This design was run with modified .lib files in place of the original ASAP7 PDK's. Gate delays, capacitances and power were changed (see the excerpt below), so these are not the results of the original ASAP7. The PDK's .lef, .gds and wire RC files are unchanged.

`src/rtl/cpu_seq_ctrl.sv`:
```
// Multi-cycle CPU sequencer: fetch, decode, execute, data access, writeback and trap,
// sharing one memory port, with per-phase wait timeouts.
//
// state      | meaning
// IDLE       | waiting for run
// FETCH      | instruction request held until grant
// FETCH_WAIT | waiting for instruction data
// DECODE     | external decode valid, illegal check
// EXECUTE    | latch result/redirect, choose path
// MEM        | data request held until grant
// MEM_WAIT   | waiting for load data
// WRITEBACK  | single register-file write cycle
// TRAP       | fault reported until run drops
module cpu_seq_ctrl #(
  parameter int XLEN     = 32,
  parameter int AW       = 16,
  parameter int TIMEOUT  = 15,
  parameter int RESET_PC = 0,
  parameter int CNT_W    = 32
) (
  input  logic             clk,
  input  logic             rst_n,
  input  logic             run,
  output logic [3:0]       state,
  output logic [AW-1:0]    pc,
  output logic [XLEN-1:0]  ir,
  input  logic             dec_load,
  input  logic             dec_store,
  input  logic             dec_wb,
  input  logic             dec_illegal,
  input  logic [XLEN-1:0]  ex_result,
  input  logic [XLEN-1:0]  st_data,
  input  logic             ex_redirect,
  input  logic [AW-1:0]    ex_target,
  output logic             mem_req,
  output logic             mem_we,
  output logic [AW-1:0]    mem_addr,
  output logic [XLEN-1:0]  mem_wdata,
  input  logic             mem_gnt,
  input  logic             mem_rvalid,
  input  logic [XLEN-1:0]  mem_rdata,
  output logic             rf_we,
  output logic [XLEN-1:0]  rf_wdata,
  output logic             trap,
  output logic [1:0]       trap_cause,
  output logic [CNT_W-1:0] instret
);

  typedef enum logic [3:0] {
    S_IDLE = 4'd0, S_FETCH = 4'd1, S_FETCH_WAIT = 4'd2, S_DECODE = 4'd3, S_EXECUTE = 4'd4,
    S_MEM = 4'd5, S_MEM_WAIT = 4'd6, S_WRITEBACK = 4'd7, S_TRAP = 4'd8
  } state_t;

  localparam int TW = (TIMEOUT < 2) ? 1 : $clog2(TIMEOUT);
  localparam logic [TW-1:0] TO_LOAD = (TIMEOUT == 0) ? '0 : TW'(TIMEOUT - 1);
  localparam logic [AW-1:0] PC_RST  = AW'(RESET_PC);

  state_t            state_q, state_d;
  logic [AW-1:0]     pc_q, pc_d, addr_q, addr_d, tgt_q, tgt_d;
  logic [XLEN-1:0]   ir_q, ir_d, wdata_q, wdata_d, wb_q, wb_d;
  logic [CNT_W-1:0]  instret_q, instret_d;
  logic [1:0]        cause_q, cause_d;
  logic [TW-1:0]     wait_q, wait_d;
  logic              we_q, we_d, redir_q, redir_d;
  logic              retire, to_hit;
  logic [XLEN-1:0]   unused_ex;

  // Only the low AW bits of ex_result form a data address.
  assign unused_ex = ex_result;

  // Down-counter reaches terminal count on the last permitted wait cycle.
  assign to_hit = (TIMEOUT != 0) && (wait_q == '0);

  always_comb begin
    state_d   = state_q;
    pc_d      = pc_q;
    ir_d      = ir_q;
    instret_d = instret_q;
    cause_d   = cause_q;
    addr_d    = addr_q;
    wdata_d   = wdata_q;
    we_d      = we_q;
    wb_d      = wb_q;
    redir_d   = redir_q;
    tgt_d     = tgt_q;
    wait_d    = wait_q;
    retire    = 1'b0;
    mem_req   = 1'b0;
    mem_we    = 1'b0;
    mem_addr  = '0;
    mem_wdata = '0;
    rf_we     = 1'b0;
    rf_wdata  = '0;

    case (state_q)
      S_IDLE: if (run) state_d = S_FETCH;
      S_FETCH: begin
        mem_req  = 1'b1;
        mem_addr = pc_q;
        if (mem_gnt) state_d = S_FETCH_WAIT;
        else if (to_hit) begin
          state_d = S_TRAP;
          cause_d = 2'b10;
        end
      end
      S_FETCH_WAIT: begin
        if (mem_rvalid) begin
          ir_d    = mem_rdata;
          state_d = S_DECODE;
        end else if (to_hit) begin
          state_d = S_TRAP;
          cause_d = 2'b10;
        end
      end
      S_DECODE: begin
        if (dec_illegal || (dec_load && dec_store)) begin
          state_d = S_TRAP;
          cause_d = 2'b01;
        end else state_d = S_EXECUTE;
      end
      S_EXECUTE: begin
        redir_d = ex_redirect;
        tgt_d   = ex_target;
        if (dec_load || dec_store) begin
          state_d = S_MEM;
          addr_d  = ex_result[AW-1:0];
          wdata_d = st_data;
          we_d    = dec_store;
        end else if (dec_wb) begin
          state_d = S_WRITEBACK;
          wb_d    = ex_result;
        end else retire = 1'b1;
      end
      S_MEM: begin
        mem_req   = 1'b1;
        mem_we    = we_q;
        mem_addr  = addr_q;
        mem_wdata = wdata_q;
        if (mem_gnt) begin
          if (we_q) retire = 1'b1;
          else state_d = S_MEM_WAIT;
        end else if (to_hit) begin
          state_d = S_TRAP;
          cause_d = 2'b11;
        end
      end
      S_MEM_WAIT: begin
        if (mem_rvalid) begin
          wb_d    = mem_rdata;
          state_d = S_WRITEBACK;
        end else if (to_hit) begin
          state_d = S_TRAP;
          cause_d = 2'b11;
        end
      end
      S_WRITEBACK: begin
        rf_we    = 1'b1;
        rf_wdata = wb_q;
        retire   = 1'b1;
      end
      S_TRAP: begin
        if (!run) begin
          state_d = S_IDLE;
          cause_d = 2'b00;
        end
      end
      default: state_d = S_IDLE;
    endcase

    // redir_d/tgt_d carry either the live EXECUTE inputs or the values latched there.
    if (retire) begin
      pc_d      = redir_d ? tgt_d : pc_q + AW'(4);
      instret_d = instret_q + CNT_W'(1);
      state_d   = run ? S_FETCH : S_IDLE;
    end

    if (state_d != state_q) wait_d = TO_LOAD;
    else if (wait_q != '0) wait_d = wait_q - TW'(1);
  end

  always_ff @(posedge clk or negedge rst_n) begin
    if (!rst_n) begin
      state_q   <= S_IDLE;
      pc_q      <= PC_RST;
      ir_q      <= '0;
      instret_q <= '0;
      cause_q   <= '0;
      wait_q    <= TO_LOAD;
      addr_q    <= '0;
      wdata_q   <= '0;
      we_q      <= 1'b0;
      wb_q      <= '0;
      redir_q   <= 1'b0;
      tgt_q     <= '0;
    end else begin
      state_q   <= state_d;
      pc_q      <= pc_d;
      ir_q      <= ir_d;
      instret_q <= instret_d;
      cause_q   <= cause_d;
      wait_q    <= wait_d;
      addr_q    <= addr_d;
      wdata_q   <= wdata_d;
      we_q      <= we_d;
      wb_q      <= wb_d;
      redir_q   <= redir_d;
      tgt_q     <= tgt_d;
    end
  end

  assign state      = state_q;
  assign pc         = pc_q;
  assign ir         = ir_q;
  assign instret    = instret_q;
  assign trap       = (state_q == S_TRAP);
  assign trap_cause = cause_q;

endmodule

```
`config.mk`:
```
export PLATFORM = asap7
export DESIGN_NAME = cpu_seq_ctrl
export DESIGN_NICKNAME = d
export VERILOG_FILES = /design/src/rtl/cpu_seq_ctrl.sv
export SDC_FILE = /design/constraint.sdc
export NUM_CORES = 1
export LEC_CHECK = 0
export BC_NLDM_LIB_FILES = /design/modified/asap7sc7p5t_AO_RVT_FF_nldm_211120.lib /design/modified/asap7sc7p5t_INVBUF_RVT_FF_nldm_220122.lib /design/modified/asap7sc7p5t_OA_RVT_FF_nldm_211120.lib /design/modified/asap7sc7p5t_SIMPLE_RVT_FF_nldm_211120.lib /design/modified/asap7sc7p5t_SEQ_RVT_FF_nldm_220123.lib
export BUFFER_PORTS_ARGS = -buffer_cell BUFx2_ASAP7_75t_R
export CELL_PAD_IN_SITES_DETAIL_PLACEMENT = 0
export CELL_PAD_IN_SITES_GLOBAL_PLACEMENT = 2
export CORE_MARGIN = 2
export CORE_UTILIZATION = 35
export CORNER = BC
export DETAILED_ROUTE_END_ITERATION = 8
export GPL_ROUTABILITY_DRIVEN = 0
export PLACE_DENSITY = 0.82
export SLEW_MARGIN = 20
export SYNTH_ARGS = -nofsm -noshare
export SYNTH_HDL_FRONTEND = slang
export SYNTH_SLANG_ARGS = --single-unit
```
`constraint.sdc`:
```
# times in ps, capacitances in fF
create_clock -name clk -period 427 [get_ports clk]
set_clock_uncertainty 15 [all_clocks]
set_input_delay 128.1 -clock clk [delete_from_list [all_inputs] [get_ports clk]]
set_output_delay 128.1 -clock clk [all_outputs]
set_load 0.5 [all_outputs]
```
`asap7_excerpts/config.mk`:
```
# Excerpt of asap7/config.mk
# A value set with ?= is a default, which the design's own settings replace.
export DONT_USE_CELLS          = *x1p*_ASAP7* *xp*_ASAP7*
export DONT_USE_CELLS          += SDF* ICG*
export MIN_ROUTING_LAYER       ?= M2
export MIN_CLK_ROUTING_LAYER   ?= M4
export MAX_ROUTING_LAYER       ?= M7
```
`asap7_excerpts/tech.lef`:
```
# Excerpt of asap7/lef/asap7_tech_1x_201209.lef
LAYER M2
  TYPE ROUTING ;
  DIRECTION HORIZONTAL ;
  WIDTH 0.018 ;
  PITCH 0.045 0.036 ;
END M2
LAYER M3
  TYPE ROUTING ;
  DIRECTION VERTICAL ;
  PITCH 0.036 ;
  WIDTH 0.018 ;
END M3
LAYER M4
  TYPE ROUTING ;
  DIRECTION HORIZONTAL ;
  PITCH 0.048 ;
  WIDTH 0.024 ;
END M4
LAYER M5
  TYPE ROUTING ;
  DIRECTION VERTICAL ;
  PITCH 0.048 ;
  WIDTH 0.024 ;
END M5
LAYER M6
  TYPE ROUTING ;
  DIRECTION HORIZONTAL ;
  PITCH 0.064 ;
  WIDTH 0.032 ;
END M6
LAYER M7
  TYPE ROUTING ;
  DIRECTION VERTICAL ;
  PITCH 0.064 ;
  WIDTH 0.032 ;
  TYPE ROUTING ;
  DIRECTION VERTICAL ;
END M7
# Excerpt of asap7/lef/asap7sc7p5t_28_R_1x_220121a.lef
SITE asap7sc7p5t
  CLASS CORE ;
  SIZE 0.054 BY 0.270 ;
END asap7sc7p5t
```
`asap7_excerpts/setRC.tcl`:
```
# Excerpt of asap7/setRC.tcl
# kohm/um and fF/um, for estimates until the routed wires are extracted.
set_layer_rc -layer M2 -resistance 4.62311E-02 -capacitance 1.84542E-01
set_layer_rc -layer M3 -resistance 3.63251E-02 -capacitance 1.53955E-01
set_layer_rc -layer M4 -resistance 2.03083E-02 -capacitance 1.89434E-01
set_layer_rc -layer M5 -resistance 1.93005E-02 -capacitance 1.71593E-01
set_layer_rc -layer M6 -resistance 1.18619E-02 -capacitance 1.76146E-01
set_layer_rc -layer M7 -resistance 1.25311E-02 -capacitance 1.47030E-01
set_wire_rc -signal -resistance 3.23151E-02 -capacitance 1.73323E-01
set_wire_rc -clock -resistance 5.13971E-02 -capacitance 1.44549E-01
```
`asap7_excerpts/modified/cells.lib`:
```
/* modified .lib: these are not the original PDK's values */
/* Excerpt of the modified library that the flow read. Cells: for some kinds of gate, the type with
   the most instances after synthesis. Some cells of the worst setup path after synthesis are
   included. Delay tables are given for some arcs of that path, cut to the rows and columns near its
   slews and loads. Further tables are examples, with their first few index points only. All files
   have the units and conditions of the first. Other cells, attributes and tables are omitted. */
/* /design/modified/asap7sc7p5t_AO_RVT_FF_nldm_211120.lib (modified) */
library (asap7sc7p5t_AO_RVT_FF_nldm_211120) {
  delay_model : table_lookup;
  capacitive_load_unit (1,ff);
  leakage_power_unit : "1pW";
  time_unit : "1ps";
  voltage_unit : "1V";
  nom_voltage : 0.77;
  lu_table_template (delay_template_7x7_x1) {
    variable_1 : input_net_transition;
    variable_2 : total_output_net_capacitance;
  }
  power_lut_template (power_template_7x7_x1) {
    variable_1 : input_transition_time;
    variable_2 : total_output_net_capacitance;
  }
  cell (AO21x1_ASAP7_75t_R) {
    area : 0.08748;
    leakage_power () {
      value : 57.4106;
    }
    pin (Y) {
      direction : output;
      function : "(A1 * A2) + (B)";
      timing () {
        related_pin : "A1";
        timing_sense : positive_unate;
        timing_type : combinational;
        cell_rise (delay_template_7x7_x1) {
          index_1 ("5, 10, 20");
          index_2 ("0.72, 1.44, 2.88");
          values ( \
            "9.72135, 11.5147, 14.7269", \
            "10.4135, 12.2098, 15.4178", \
            "11.5596, 13.3888, 16.6308" \
          );
        }
      }
      internal_power () {
        related_pin : "B";
        when : "(!A1 * !A2)";
        rise_power (power_template_7x7_x1) {
          index_1 ("5, 10, 20");
          index_2 ("0.72, 1.44");
          values ( \
            "0.102142, 0.106947", \
            "0.0972372, 0.101191", \
            "0.0943656, 0.0979498" \
          );
        }
      }
    }
    pin (A1) {
      direction : input;
      capacitance : 0.514607;
    }
    pin (A2) {
      direction : input;
      capacitance : 0.526364;
    }
    pin (B) {
      direction : input;
      capacitance : 0.526604;
    }
  }
}
/* /design/modified/asap7sc7p5t_INVBUF_RVT_FF_nldm_220122.lib (modified) */
library (asap7sc7p5t_INVBUF_RVT_FF_nldm_211120) {
  lu_table_template (delay_template_7x7_x1) {
    variable_1 : input_net_transition;
    variable_2 : total_output_net_capacitance;
  }
  cell (BUFx2_ASAP7_75t_R) {
    area : 0.0729;
    leakage_power () {
      value : 54.7965;
    }
    pin (Y) {
      direction : output;
      function : "A";
      timing () {
        related_pin : "A";
        timing_sense : positive_unate;
        timing_type : combinational;
        cell_rise (delay_template_7x7_x1) {
          index_1 ("5, 10, 20");
          index_2 ("1.44, 2.88");
          values ( \
            "13.4747, 15.9031", \
            "15.0938, 17.516", \
            "17.9631, 20.3702" \
          );
        }
      }
    }
    pin (A) {
      direction : input;
      capacitance : 0.467404;
    }
  }
  cell (INVx1_ASAP7_75t_R) {
    area : 0.04374;
    leakage_power () {
      value : 36.8563;
    }
    pin (Y) {
      direction : output;
      function : "!A";
      timing () {
        related_pin : "A";
        timing_sense : negative_unate;
        timing_type : combinational;
        cell_rise (delay_template_7x7_x1) {
          index_1 ("5, 10");
          index_2 ("0.72, 1.44");
          values ( \
            "5.40546, 7.46082", \
            "6.94372, 9.21103" \
          );
        }
      }
    }
    pin (A) {
      direction : input;
      capacitance : 0.567484;
    }
  }
}
/* /design/modified/asap7sc7p5t_OA_RVT_FF_nldm_211120.lib (modified) */
library (asap7sc7p5t_OA_RVT_FF_nldm_211120) {
  lu_table_template (delay_template_7x7_x1) {
    variable_1 : input_net_transition;
    variable_2 : total_output_net_capacitance;
  }
  cell (OA21x2_ASAP7_75t_R) {
    area : 0.10206;
    leakage_power () {
      value : 111.289;
    }
    pin (Y) {
      direction : output;
      function : "(A1 * B) + (A2 * B)";
      timing () {
        related_pin : "A1";
        timing_sense : positive_unate;
        timing_type : combinational;
        cell_rise (delay_template_7x7_x1) {
          index_1 ("5, 10");
          index_2 ("1.44, 2.88, 5.76");
          values ( \
            "12.9397, 15.0333, 18.6195", \
            "14.1488, 16.2429, 19.8263" \
          );
        }
      }
    }
    pin (A1) {
      direction : input;
      capacitance : 0.482318;
    }
    pin (A2) {
      direction : input;
      capacitance : 0.505822;
    }
    pin (B) {
      direction : input;
      capacitance : 0.49633;
    }
  }
}
/* /design/modified/asap7sc7p5t_SIMPLE_RVT_FF_nldm_211120.lib (modified) */
library (asap7sc7p5t_SIMPLE_RVT_FF_nldm_250407) {
  lu_table_template (delay_template_7x7) {
    variable_1 : input_net_transition;
    variable_2 : total_output_net_capacitance;
  }
  power_lut_template (power_template_7x7) {
    variable_1 : input_transition_time;
    variable_2 : total_output_net_capacitance;
  }
  cell (AND3x1_ASAP7_75t_R) {
    area : 0.08748;
    cell_leakage_power : 64.4823;
    leakage_power () {
      value : 64.4823;
    }
    pin (Y) {
      direction : output;
      function : "(A * B * C)";
    }
    pin (A) {
      direction : input;
      capacitance : 0.633722;
    }
    pin (B) {
      direction : input;
      capacitance : 0.594074;
    }
    pin (C) {
      direction : input;
      capacitance : 0.626054;
    }
  }
  cell (AND5x1_ASAP7_75t_R) {
    area : 0.11664;
    pin (Y) {
      direction : output;
      function : "(A * B * C * D * E)";
      timing () {
        related_pin : "E";
        timing_sense : positive_unate;
        timing_type : combinational;
        cell_rise (delay_template_7x7) {
          index_1 ("20, 40");
          index_2 ("5.76, 11.52");
          values ( \
            "41.3166, 55.9545", \
            "42.6963, 57.3842" \
          );
        }
      }
    }
    pin (A) {
      direction : input;
      capacitance : 0.548808;
    }
    pin (B) {
      direction : input;
      capacitance : 0.505408;
    }
    pin (C) {
      direction : input;
      capacitance : 0.504037;
    }
    pin (D) {
      direction : input;
      capacitance : 0.503725;
    }
    pin (E) {
      direction : input;
      capacitance : 0.543593;
    }
  }
  cell (NAND2x1_ASAP7_75t_R) {
    area : 0.08748;
    cell_leakage_power : 70.8321;
    leakage_power () {
      value : 70.8321;
    }
    pin (Y) {
      direction : output;
      function : "(!A) + (!B)";
      timing () {
        related_pin : "A";
        timing_sense : negative_unate;
        timing_type : combinational;
        cell_rise (delay_template_7x7) {
          index_1 ("5, 10, 20");
          index_2 ("0.72, 1.44, 2.88");
          values ( \
            "7.98759, 10.0499, 14.0588", \
            "9.6758, 11.7504, 15.7866", \
            "12.6631, 15.1316, 19.3269" \
          );
        }
      }
    }
    pin (A) {
      direction : input;
      capacitance : 0.809235;
    }
    pin (B) {
      direction : input;
      capacitance : 0.810412;
    }
  }
  cell (NOR2x1_ASAP7_75t_R) {
    area : 0.08748;
    cell_leakage_power : 44.4967;
    leakage_power () {
      value : 44.4967;
    }
    pin (Y) {
      direction : output;
      function : "(!A * !B)";
      timing () {
        related_pin : "A";
        timing_sense : negative_unate;
        timing_type : combinational;
        cell_rise (delay_template_7x7) {
          index_1 ("5, 10");
          index_2 ("2.88, 5.76");
          values ( \
            "17.3939, 27.6652", \
            "19.2186, 29.5228" \
          );
        }
      }
      timing () {
        related_pin : "B";
        timing_sense : negative_unate;
        timing_type : combinational;
        cell_rise (delay_template_7x7) {
          index_1 ("20, 40");
          index_2 ("0.72, 1.44, 2.88");
          values ( \
            "12.6751, 16.5445, 22.7521", \
            "15.9675, 20.9971, 29.1026" \
          );
        }
      }
      internal_power () {
        related_pin : "B";
        rise_power (power_template_7x7) {
          index_1 ("5, 10");
          index_2 ("0.72, 1.44, 2.88");
          values ( \
            "0.477877, 0.488921, 0.497803", \
            "0.465598, 0.474757, 0.486827" \
          );
        }
      }
    }
    pin (A) {
      direction : input;
      capacitance : 0.904235;
    }
    pin (B) {
      direction : input;
      capacitance : 0.916478;
    }
  }
  cell (NOR3x1_ASAP7_75t_R) {
    area : 0.16038;
    pin (Y) {
      direction : output;
      function : "(!A * !B * !C)";
      timing () {
        related_pin : "B";
        timing_sense : negative_unate;
        timing_type : combinational;
        cell_fall (delay_template_7x7) {
          index_1 ("5, 10, 20");
          index_2 ("1.44, 2.88");
          values ( \
            "14.1852, 19.0144", \
            "16.2212, 21.1038", \
            "20.2484, 25.3963" \
          );
        }
      }
    }
    pin (A) {
      direction : input;
      capacitance : 1.19124;
    }
    pin (B) {
      direction : input;
      capacitance : 1.15909;
    }
    pin (C) {
      direction : input;
      capacitance : 1.12648;
    }
  }
  cell (OR3x1_ASAP7_75t_R) {
    area : 0.08748;
    cell_leakage_power : 40.7718;
    leakage_power () {
      value : 40.7718;
    }
    pin (Y) {
      direction : output;
      function : "(A) + (B) + (C)";
      timing () {
        related_pin : "C";
        timing_sense : positive_unate;
        timing_type : combinational;
        cell_fall (delay_template_7x7) {
          index_1 ("20, 40");
          index_2 ("2.88, 5.76, 11.52");
          values ( \
            "32.0647, 40.1969, 55.2541", \
            "35.0989, 43.3461, 58.4607" \
          );
        }
      }
    }
    pin (A) {
      direction : input;
      capacitance : 0.516419;
    }
    pin (B) {
      direction : input;
      capacitance : 0.484418;
    }
    pin (C) {
      direction : input;
      capacitance : 0.510552;
    }
  }
  cell (OR5x1_ASAP7_75t_R) {
    area : 0.11664;
    pin (Y) {
      direction : output;
      function : "(A) + (B) + (C) + (D) + (E)";
      timing () {
        related_pin : "B";
        timing_sense : positive_unate;
        timing_type : combinational;
        cell_fall (delay_template_7x7) {
          index_1 ("20, 40");
          index_2 ("1.44, 2.88, 5.76");
          values ( \
            "37.2005, 42.8542, 52.2159", \
            "41.7066, 47.4064, 56.796" \
          );
        }
      }
    }
    pin (A) {
      direction : input;
      capacitance : 0.448199;
    }
    pin (B) {
      direction : input;
      capacitance : 0.412758;
    }
    pin (C) {
      direction : input;
      capacitance : 0.411174;
    }
    pin (D) {
      direction : input;
      capacitance : 0.411495;
    }
    pin (E) {
      direction : input;
      capacitance : 0.443703;
    }
  }
  cell (TIEHIx1_ASAP7_75t_R) {
    area : 0.04374;
    cell_leakage_power : 0.683228;
    leakage_power () {
      value : 0.683228;
    }
    pin (H) {
      direction : output;
      function : "1";
    }
  }
  cell (XNOR2x2_ASAP7_75t_R) {
    area : 0.16038;
    cell_leakage_power : 138.929;
    leakage_power () {
      value : 138.929;
    }
    pin (Y) {
      direction : output;
      function : "(A * B) + (!A * !B)";
      timing () {
        related_pin : "B";
        timing_sense : non_unate;
        timing_type : combinational;
        cell_rise (delay_template_7x7) {
          index_1 ("10, 20");
          index_2 ("1.44, 2.88");
          values ( \
            "28.9248, 31.9388", \
            "32.4285, 35.4405" \
          );
        }
      }
    }
    pin (A) {
      direction : input;
      capacitance : 0.919904;
    }
    pin (B) {
      direction : input;
      capacitance : 0.862189;
    }
  }
}
/* /design/modified/asap7sc7p5t_SEQ_RVT_FF_nldm_220123.lib (modified) */
library (asap7sc7p5t_SEQ_RVT_FF_nldm_220123) {
  lu_table_template (delay_template_7x7) {
    variable_1 : input_net_transition;
    variable_2 : total_output_net_capacitance;
  }
  power_lut_template (passive_power_template_7x1) {
    variable_1 : input_transition_time;
  }
  cell (DFFASRHQNx1_ASAP7_75t_R) {
    area : 0.37908;
    leakage_power () {
      value : 207.831;
    }
    pin (QN) {
      direction : output;
      function : "IQN";
      timing () {
        related_pin : "CLK";
        timing_sense : non_unate;
        timing_type : rising_edge;
        cell_rise (delay_template_7x7) {
          index_1 ("5, 10");
          index_2 ("0.72, 1.44");
          values ( \
            "49.8743, 54.6423", \
            "51.9197, 56.7013" \
          );
        }
      }
    }
    pin (CLK) {
      direction : input;
      capacitance : 0.533341;
      internal_power () {
        when : "(!D * !RESETN * !SETN * !QN)";
        rise_power (passive_power_template_7x1) {
          index_1 ("5, 10");
          values ( \
            "0.20739, 0.204389" \
          );
        }
      }
    }
    pin (D) {
      direction : input;
      capacitance : 0.660835;
    }
    pin (RESETN) {
      direction : input;
      capacitance : 0.851084;
    }
    pin (SETN) {
      direction : input;
      capacitance : 1.23433;
    }
    ff (IQN,IQNN) {
      clear : "!SETN";
      clocked_on : "CLK";
      next_state : "!D";
      preset : "!RESETN";
    }
  }
}
```
Results with the modified .lib:
# --- Yosys cells after proc, flatten, opt, wreduce, memory -nomap -nowiden ---
# Cells that the tools add are included.
classes:
  div_mod_pow: 0
  n_mux: 43
  n_shift: 0
  n_bitwise: 0
  n_eq_ne: 18
  n_lt_le_gt_ge: 0
  n_addsub: 3
  mul: 0
  n_reduce_logical: 14
op_table:
  columns: ["cell", "count"]
  rows:
  - ["$mux 32", 5]
  - ["$pmux 32 s2", 1]
  - ["$mux 4", 14]
  - ["$pmux 4 s9", 1]
  - ["$add 32x1->32 const B", 1]
  - ["$mux 16", 2]
  - ["$pmux 16 s2", 1]
  - ["$ne 2x2->1 const B", 9]
  - ["$add 16x3->16 const B", 1]
  - ["$eq 4x3->1 const B", 4]
  - ["$mux 2", 8]
  - ["$pmux 2 s6", 1]
  - ["$mux 1", 9]
  - ["$eq 4x2->1 const B", 2]
  - ["$logic_not 4->1", 2]
  - ["$reduce_and 7->1", 1]
  - ["$reduce_bool 6->1", 1]
  - ["$eq 4x1->1 const B", 1]
  - ["$eq 4x4->1 const B", 1]
  - ["$ne 4x4->1", 1]
  - ["$reduce_and 2->1", 2]
  - ["$reduce_and 4->1", 1]
  - ["$reduce_bool 2->1", 2]
  - ["$reduce_bool 4->1", 1]
  - ["5 further kinds", 6]
totals:
  input_bits: 122
  output_inout_bits: 170
  register_bits: 188
  ramBits: 0
  latchBits: 0
  mem_bits_ro: 0
  word_cells: 90
  n_memories: 0

# --- Longest topological paths before layout ---
logic_depth:
  depth_word: 7
  ltp_mapped: 12

# --- Least setup slack after synthesis ---
# Ideal clock, no wire load.
synth_timing:
  path_kind: "in2reg"
  from: "input port dec_load"
  to: "register instret_q[28] (netlist: instret[28])"
  stages: 7
  t_required_ps: 391.9
  arrival_ps: 319.5
  setup_time_ps: 20.1
  slack_ps: 72.3
  path_cell_list: "NOR2x1 -> AND5x1 -> NOR3x1 -> OR5x1 -> OR3x1 -> NOR2x1 -> XNOR2x2"
synth_via:
  elab_chain_len: 3
synth_rtl:
  columns: ["element", "line_no", "source"]
  rows:
  - ["start, declared", "27", "input logic dec_load,"]
  - ["$logic_or 1x1->1", "124", "if (dec_load || dec_store) begin"]
  - ["$mux 1", "124", null]
  - ["$pmux 1 s3", "95", "case (state_q)"]
  - ["end signal, assigned", "199", "instret_q <= instret_d;"]
  - ["end, declared", "61", "logic [CNT_W-1:0] instret_q, instret_d;"]
# Every way passes these cells.
# A chain may end at the register's enable or synchronous reset.

# --- Worst setup path after layout ---
layout_timing:
  from: "register state_q[3] (netlist: state[3])"
  to: "output port rf_wdata[7]"
layout_via:
  elab_chain_len: 2
layout_rtl:
  columns: ["element", "line_no", "source"]
  rows:
  - ["start, declared", "58", "state_t state_q, state_d;"]
  - ["start signal, assigned", "196", "state_q <= state_d;"]
  - ["$eq 4x3->1", "95", null]
  - ["$mux 32", "95", null]
  - ["end, declared", "43", "output logic [XLEN-1:0] rf_wdata,"]
# Every way passes these cells.

# --- Use of the excerpt's cells after synthesis ---
synth_cells_by_type:
  columns: ["cell_type", "count", "total_area_um2"]
  rows:
  - ["DFFASRHQNx1", 188, 71.267]
  - ["NOR2x1", 177, 15.484]
  - ["AO21x1", 173, 15.134]
  - ["INVx1", 106, 4.636]
  - ["BUFx2", 86, 6.269]
  - ["AND3x1", 47, 4.112]
  - ["NAND2x1", 39, 3.412]
  - ["OR3x1", 33, 2.887]
  - ["XNOR2x2", 30, 4.811]
  - ["OA21x2", 23, 2.347]
  - ["NOR3x1", 3, 0.481]
  - ["AND5x1", 3, 0.350]
  - ["OR5x1", 3, 0.350]
  - ["TIEHIx1", 1, 0.044]
  - ["other types (16)", 119, 12.510]
  - ["total", 1031, 144.094]

# --- Cell delays on the worst setup path before layout ---
# Ideal clock, no wire load.
synth_launch:
  path_kind: "in2reg"
  input_arrival_ps: 128.1
synth_path_arcs:
  columns: ["cell_type", "arc", "edges", "in_slew_ps", "load_cap_fF", "arc_delay_ps"]
  rows:
  - ["NOR2x1", "A to Y", "fall to rise", 0.0, 2.90, 15.6]
  - ["AND5x1", "E to Y", "rise to rise", 27.4, 1.59, 31.2]
  - ["NOR3x1", "B to Y", "rise to fall", 16.4, 2.46, 22.4]
  - ["OR5x1", "B to Y", "fall to fall", 30.9, 2.63, 44.4]
  - ["OR3x1", "C to Y", "fall to fall", 23.7, 3.25, 33.7]
  - ["NOR2x1", "B to Y", "fall to rise", 23.3, 0.86, 14.0]
  - ["XNOR2x2", "B to Y", "rise to rise", 18.1, 0.66, 30.1]
synth_path_end:
  arrival_ps: 319.5
  t_required_ps: 391.9
  slack_ps: 72.3

Results with the modified .lib:
==> metrics.cfg <==
[run_status]
status = finished clean

[critical_path]
crit_buf_inv = 4
start_kind = flip-flop
slowest_stage = DFFASRHQNx1
reg2reg_depth = 7
crit_required_ps = 284
crit_family = buffers and inverters
cp.depth = 6
end_kind = output pin
worstPathMaxFanout = 32
cpPeakStageDelay_ps = 53
path_cells = BUFx3 > INVx2 > OR4x1 > BUFx6f > NOR2x1 > BUFx2
crit_type = flip-flop to output pin
crit_arrival_ps = 274

[placed_design]
dp_hpwl_mm = 3.153
place_ws_ps = 37.67
port_buffers = 291
placed_cells = 1591

[routing]
detail_route.wl_per_cell_um = 2.510
m4_wirelength_um = 426
wl_m2_mm = 1.584
detail-route-antenna-nets = 0
drc = 0
drt_wl_total_mm = 4.086
dr.pass1.iters = 4
vias_per_cell = 6.630
wl_m3_mm = 1.745
drt_iter0_drc = 280
vias = 10790

[synthesis]
netlist_area_um2 = 144.1
synth.most_common_cell = DFFASRHQNx1
synth.distinct_cells = 30
ys_seq_area_frac = 0.4946
syn_avg_cell_area_um2 = 0.1398
yosysTopAreaCellShare = 0.4946
ys_ff_latch = 188
synth.area.top_cells = DFFASRHQNx1 49%, NOR2x1 11%, AO21x1 11%, BUFx2 4.4%, XNOR2x2 3.3%
syn-instance-count = 1031
synth_common_cells = 188 x DFFASRHQNx1, 177 x NOR2x1, 173 x AO21x1
async_flop_share = 1.000
synth_warnings = 1
synth.largest_area_cell = DFFASRHQNx1
ys.flop_type = DFFASRHQNx1

[die]
ios = 292
dieHeight_um = 24.29
initial_core_util = 0.3571
fp.coreArea_um2 = 403.5
dieArea_um2 = 590.0
num_rows = 74
die_x_um = 24.29

[finish]
fin_cells = 1628
syn_to_final_growth_pct = 24.26
antenna_cells = 0
n_fill_cell = 2187
fin_util = 0.4437
nets = 1589
drive_gt1_frac = 0.3189

[clock_tree]
path_clk_slew_ps = 15
cts_max_level = 4
cts_made_buffers = 17
worstSkewPairLatency_ps = 66
cts_tree = done
numClockSinks = 188
cts_root_buffer = BUFx4
cts_buffer_depth = 2

[sta]
slew_viol_final = 0
fin_crit_ps = 417.0
setup_viol = 0
fmax_mhz = 2398
whs_ps = 36.03
grt_setup_unrepaired = yes
slew_headroom = 0.5650
worst_pin_slew_ps = 139.2
hold_violations = 0
finalCritPeriodShare = 0.9765
setup_ws_ps = 10.04

[run]
maxCapViolCount = 0

[hold_path]
hold_depth = 1
hold_path.class = flip-flop to flip-flop

[pwr]
seq_power_share = 0.342
power.density_nw_per_um2 = 13780
p_int_w = 0.001363
p_comb_frac = 0.491
clkPwrFrac = 0.167
p_sw_w = 0.001103
p_leak_nw = 74.92
switching_share = 0.4472
peakVddDrop_v = 0.003542

[global_route]
grt_usage = 0.08165
grt.overflow.total = 0
grt_max_degree = 54
grt_pass1_vias = 9894
grt_first_pass_wirelength_mm = 6.009

[sequential cells by signal, summed over array words and instances (netlist names), 16 cells and up]
register	count
wb_q	32
tgt_q	16
pc	16
wdata_q	32
ir	32
instret	32
addr_q	16
[cell families after synthesis]
| kind of cell | count (synthesis) | synth area share |
|---|---|---|
| AOI/OAI and AO/OA | 244 | 0.1623 |
| xor gates and xnor gates | 32 | 0.03582 |
| buffers and inverters | 197 | 0.07822 |
| DFF | 188 | 0.4946 |
| other | 1 | 0.0003036 |
| and+or+nand+nor | 369 | 0.2288 |
[metrics by stage]
step                      power [W]  cell area (um^2)  TNS (ps)
after floorplan            0.001787             152.3         0
final                      0.002467             179.1         0
after detailed placement   0.002061             173.8         0
after global routing       0.002597             179.1   -0.5135
after CTS                  0.002487             178.7         0
after global placement     0.002056             173.8         0
[layout by cell type (no fill, tap or decap)]
master / count
BUFx2: 290
DFFASRHQNx1: 188
TIEHIx1: 188
NOR2x1: 174
AO21x1: 173
INVx1: 106
AND3x1: 47
NAND2x1: 39
OR3x1: 33
XNOR2x2: 30
AND2x2: 27
BUFx3: 25
OA21x2: 23
OA211x2: 19
OR4x1: 17
OR2x2: 17
BUFx10: 16
OAI21x1: 11
BUFx6f: 9
INVx3: 8
AOI22x1: 6
AO22x1: 5
AND5x1: 3
NOR3x1: 3
AO32x1: 3
AND4x1: 3
NOR2x2: 3
OR5x1: 3
INVx2: 2
XNOR2x1: 2
AOI21x1: 2
BUFx4: 2
AO221x1: 1
OAI22x1: 1
INVx6: 1
[layout make-up]
class | instances | area [um^2] | area share
clock buffers | 24 | 4.097 | 0.02288
inverters | 109 | 4.826 | 0.02695
clock inverters | 8 | 0.6269 | 0.003501
flip-flops and latches | 188 | 71.27 | 0.3980
well taps | 148 | 4.316 | 0.02410
multi-input cells | 645 | 61.69 | 0.3445
tie cells | 188 | 8.223 | 0.04592
repair buffers | 318 | 24.01 | 0.1341
[worst paths after layout]
| path | from | end | slack (ps) |
|---|---|---|---|
| hold / removal | addr_q[15] | addr_q[15] | 36 |
| setup reg to reg | state[1] | wdata_q[23] | 77 |
| hold reg to reg | addr_q[15] | addr_q[15] | 36 |
| min in group asynchronous | rst_n | instret[11] | 54 |
| setup / recovery | state[3] | rf_wdata[7] | 10 |
| max in group asynchronous | rst_n | ir[7] | 232 |
[metal layers]
metal  part of all wire  GRT usage
M5                0.081    0.04200
M2                 0.39     0.1839
M3                 0.43     0.1444
M6                    0          0
M7                    0          0
M4                 0.10    0.03544
[worst reg2reg max path, delay by kind of cell (launching register included)]
kind	cells	stage delay [ps]
AO/OA/AOI/OAI	1	11
buffers and inverters	3	115
flip-flops	1	78
AND/OR/NAND/NOR	3	113
[power by group through the flow]
stage	registers, W	clock network (W)	logic, W
2_1_floorplan	0.000811	0	0.000976
3_3_place_gp	0.000861	0	0.00120
3_5_place_dp	0.000859	0	0.00120
4_1_cts	0.000849	0.000423	0.00122
5_1_grt	0.000864	0.000441	0.00129
6_report	0.000844	0.000412	0.00121
[repair_timing]
| item | in CTS | in global routing |
|---|---|---|
| hold buffers | 0 | 0 |
| pin swaps | 0 | 1 |
| resized for setup | 0 | 2 |
| setup endpoints to repair | 31 | 61 |
| endpoints found under the hold margin | 0 | 0 |
| setup buffers | 2 | 3 |
| cloned | 0 | 0 |
Note: power is estimated with default switching activity, not from simulation.
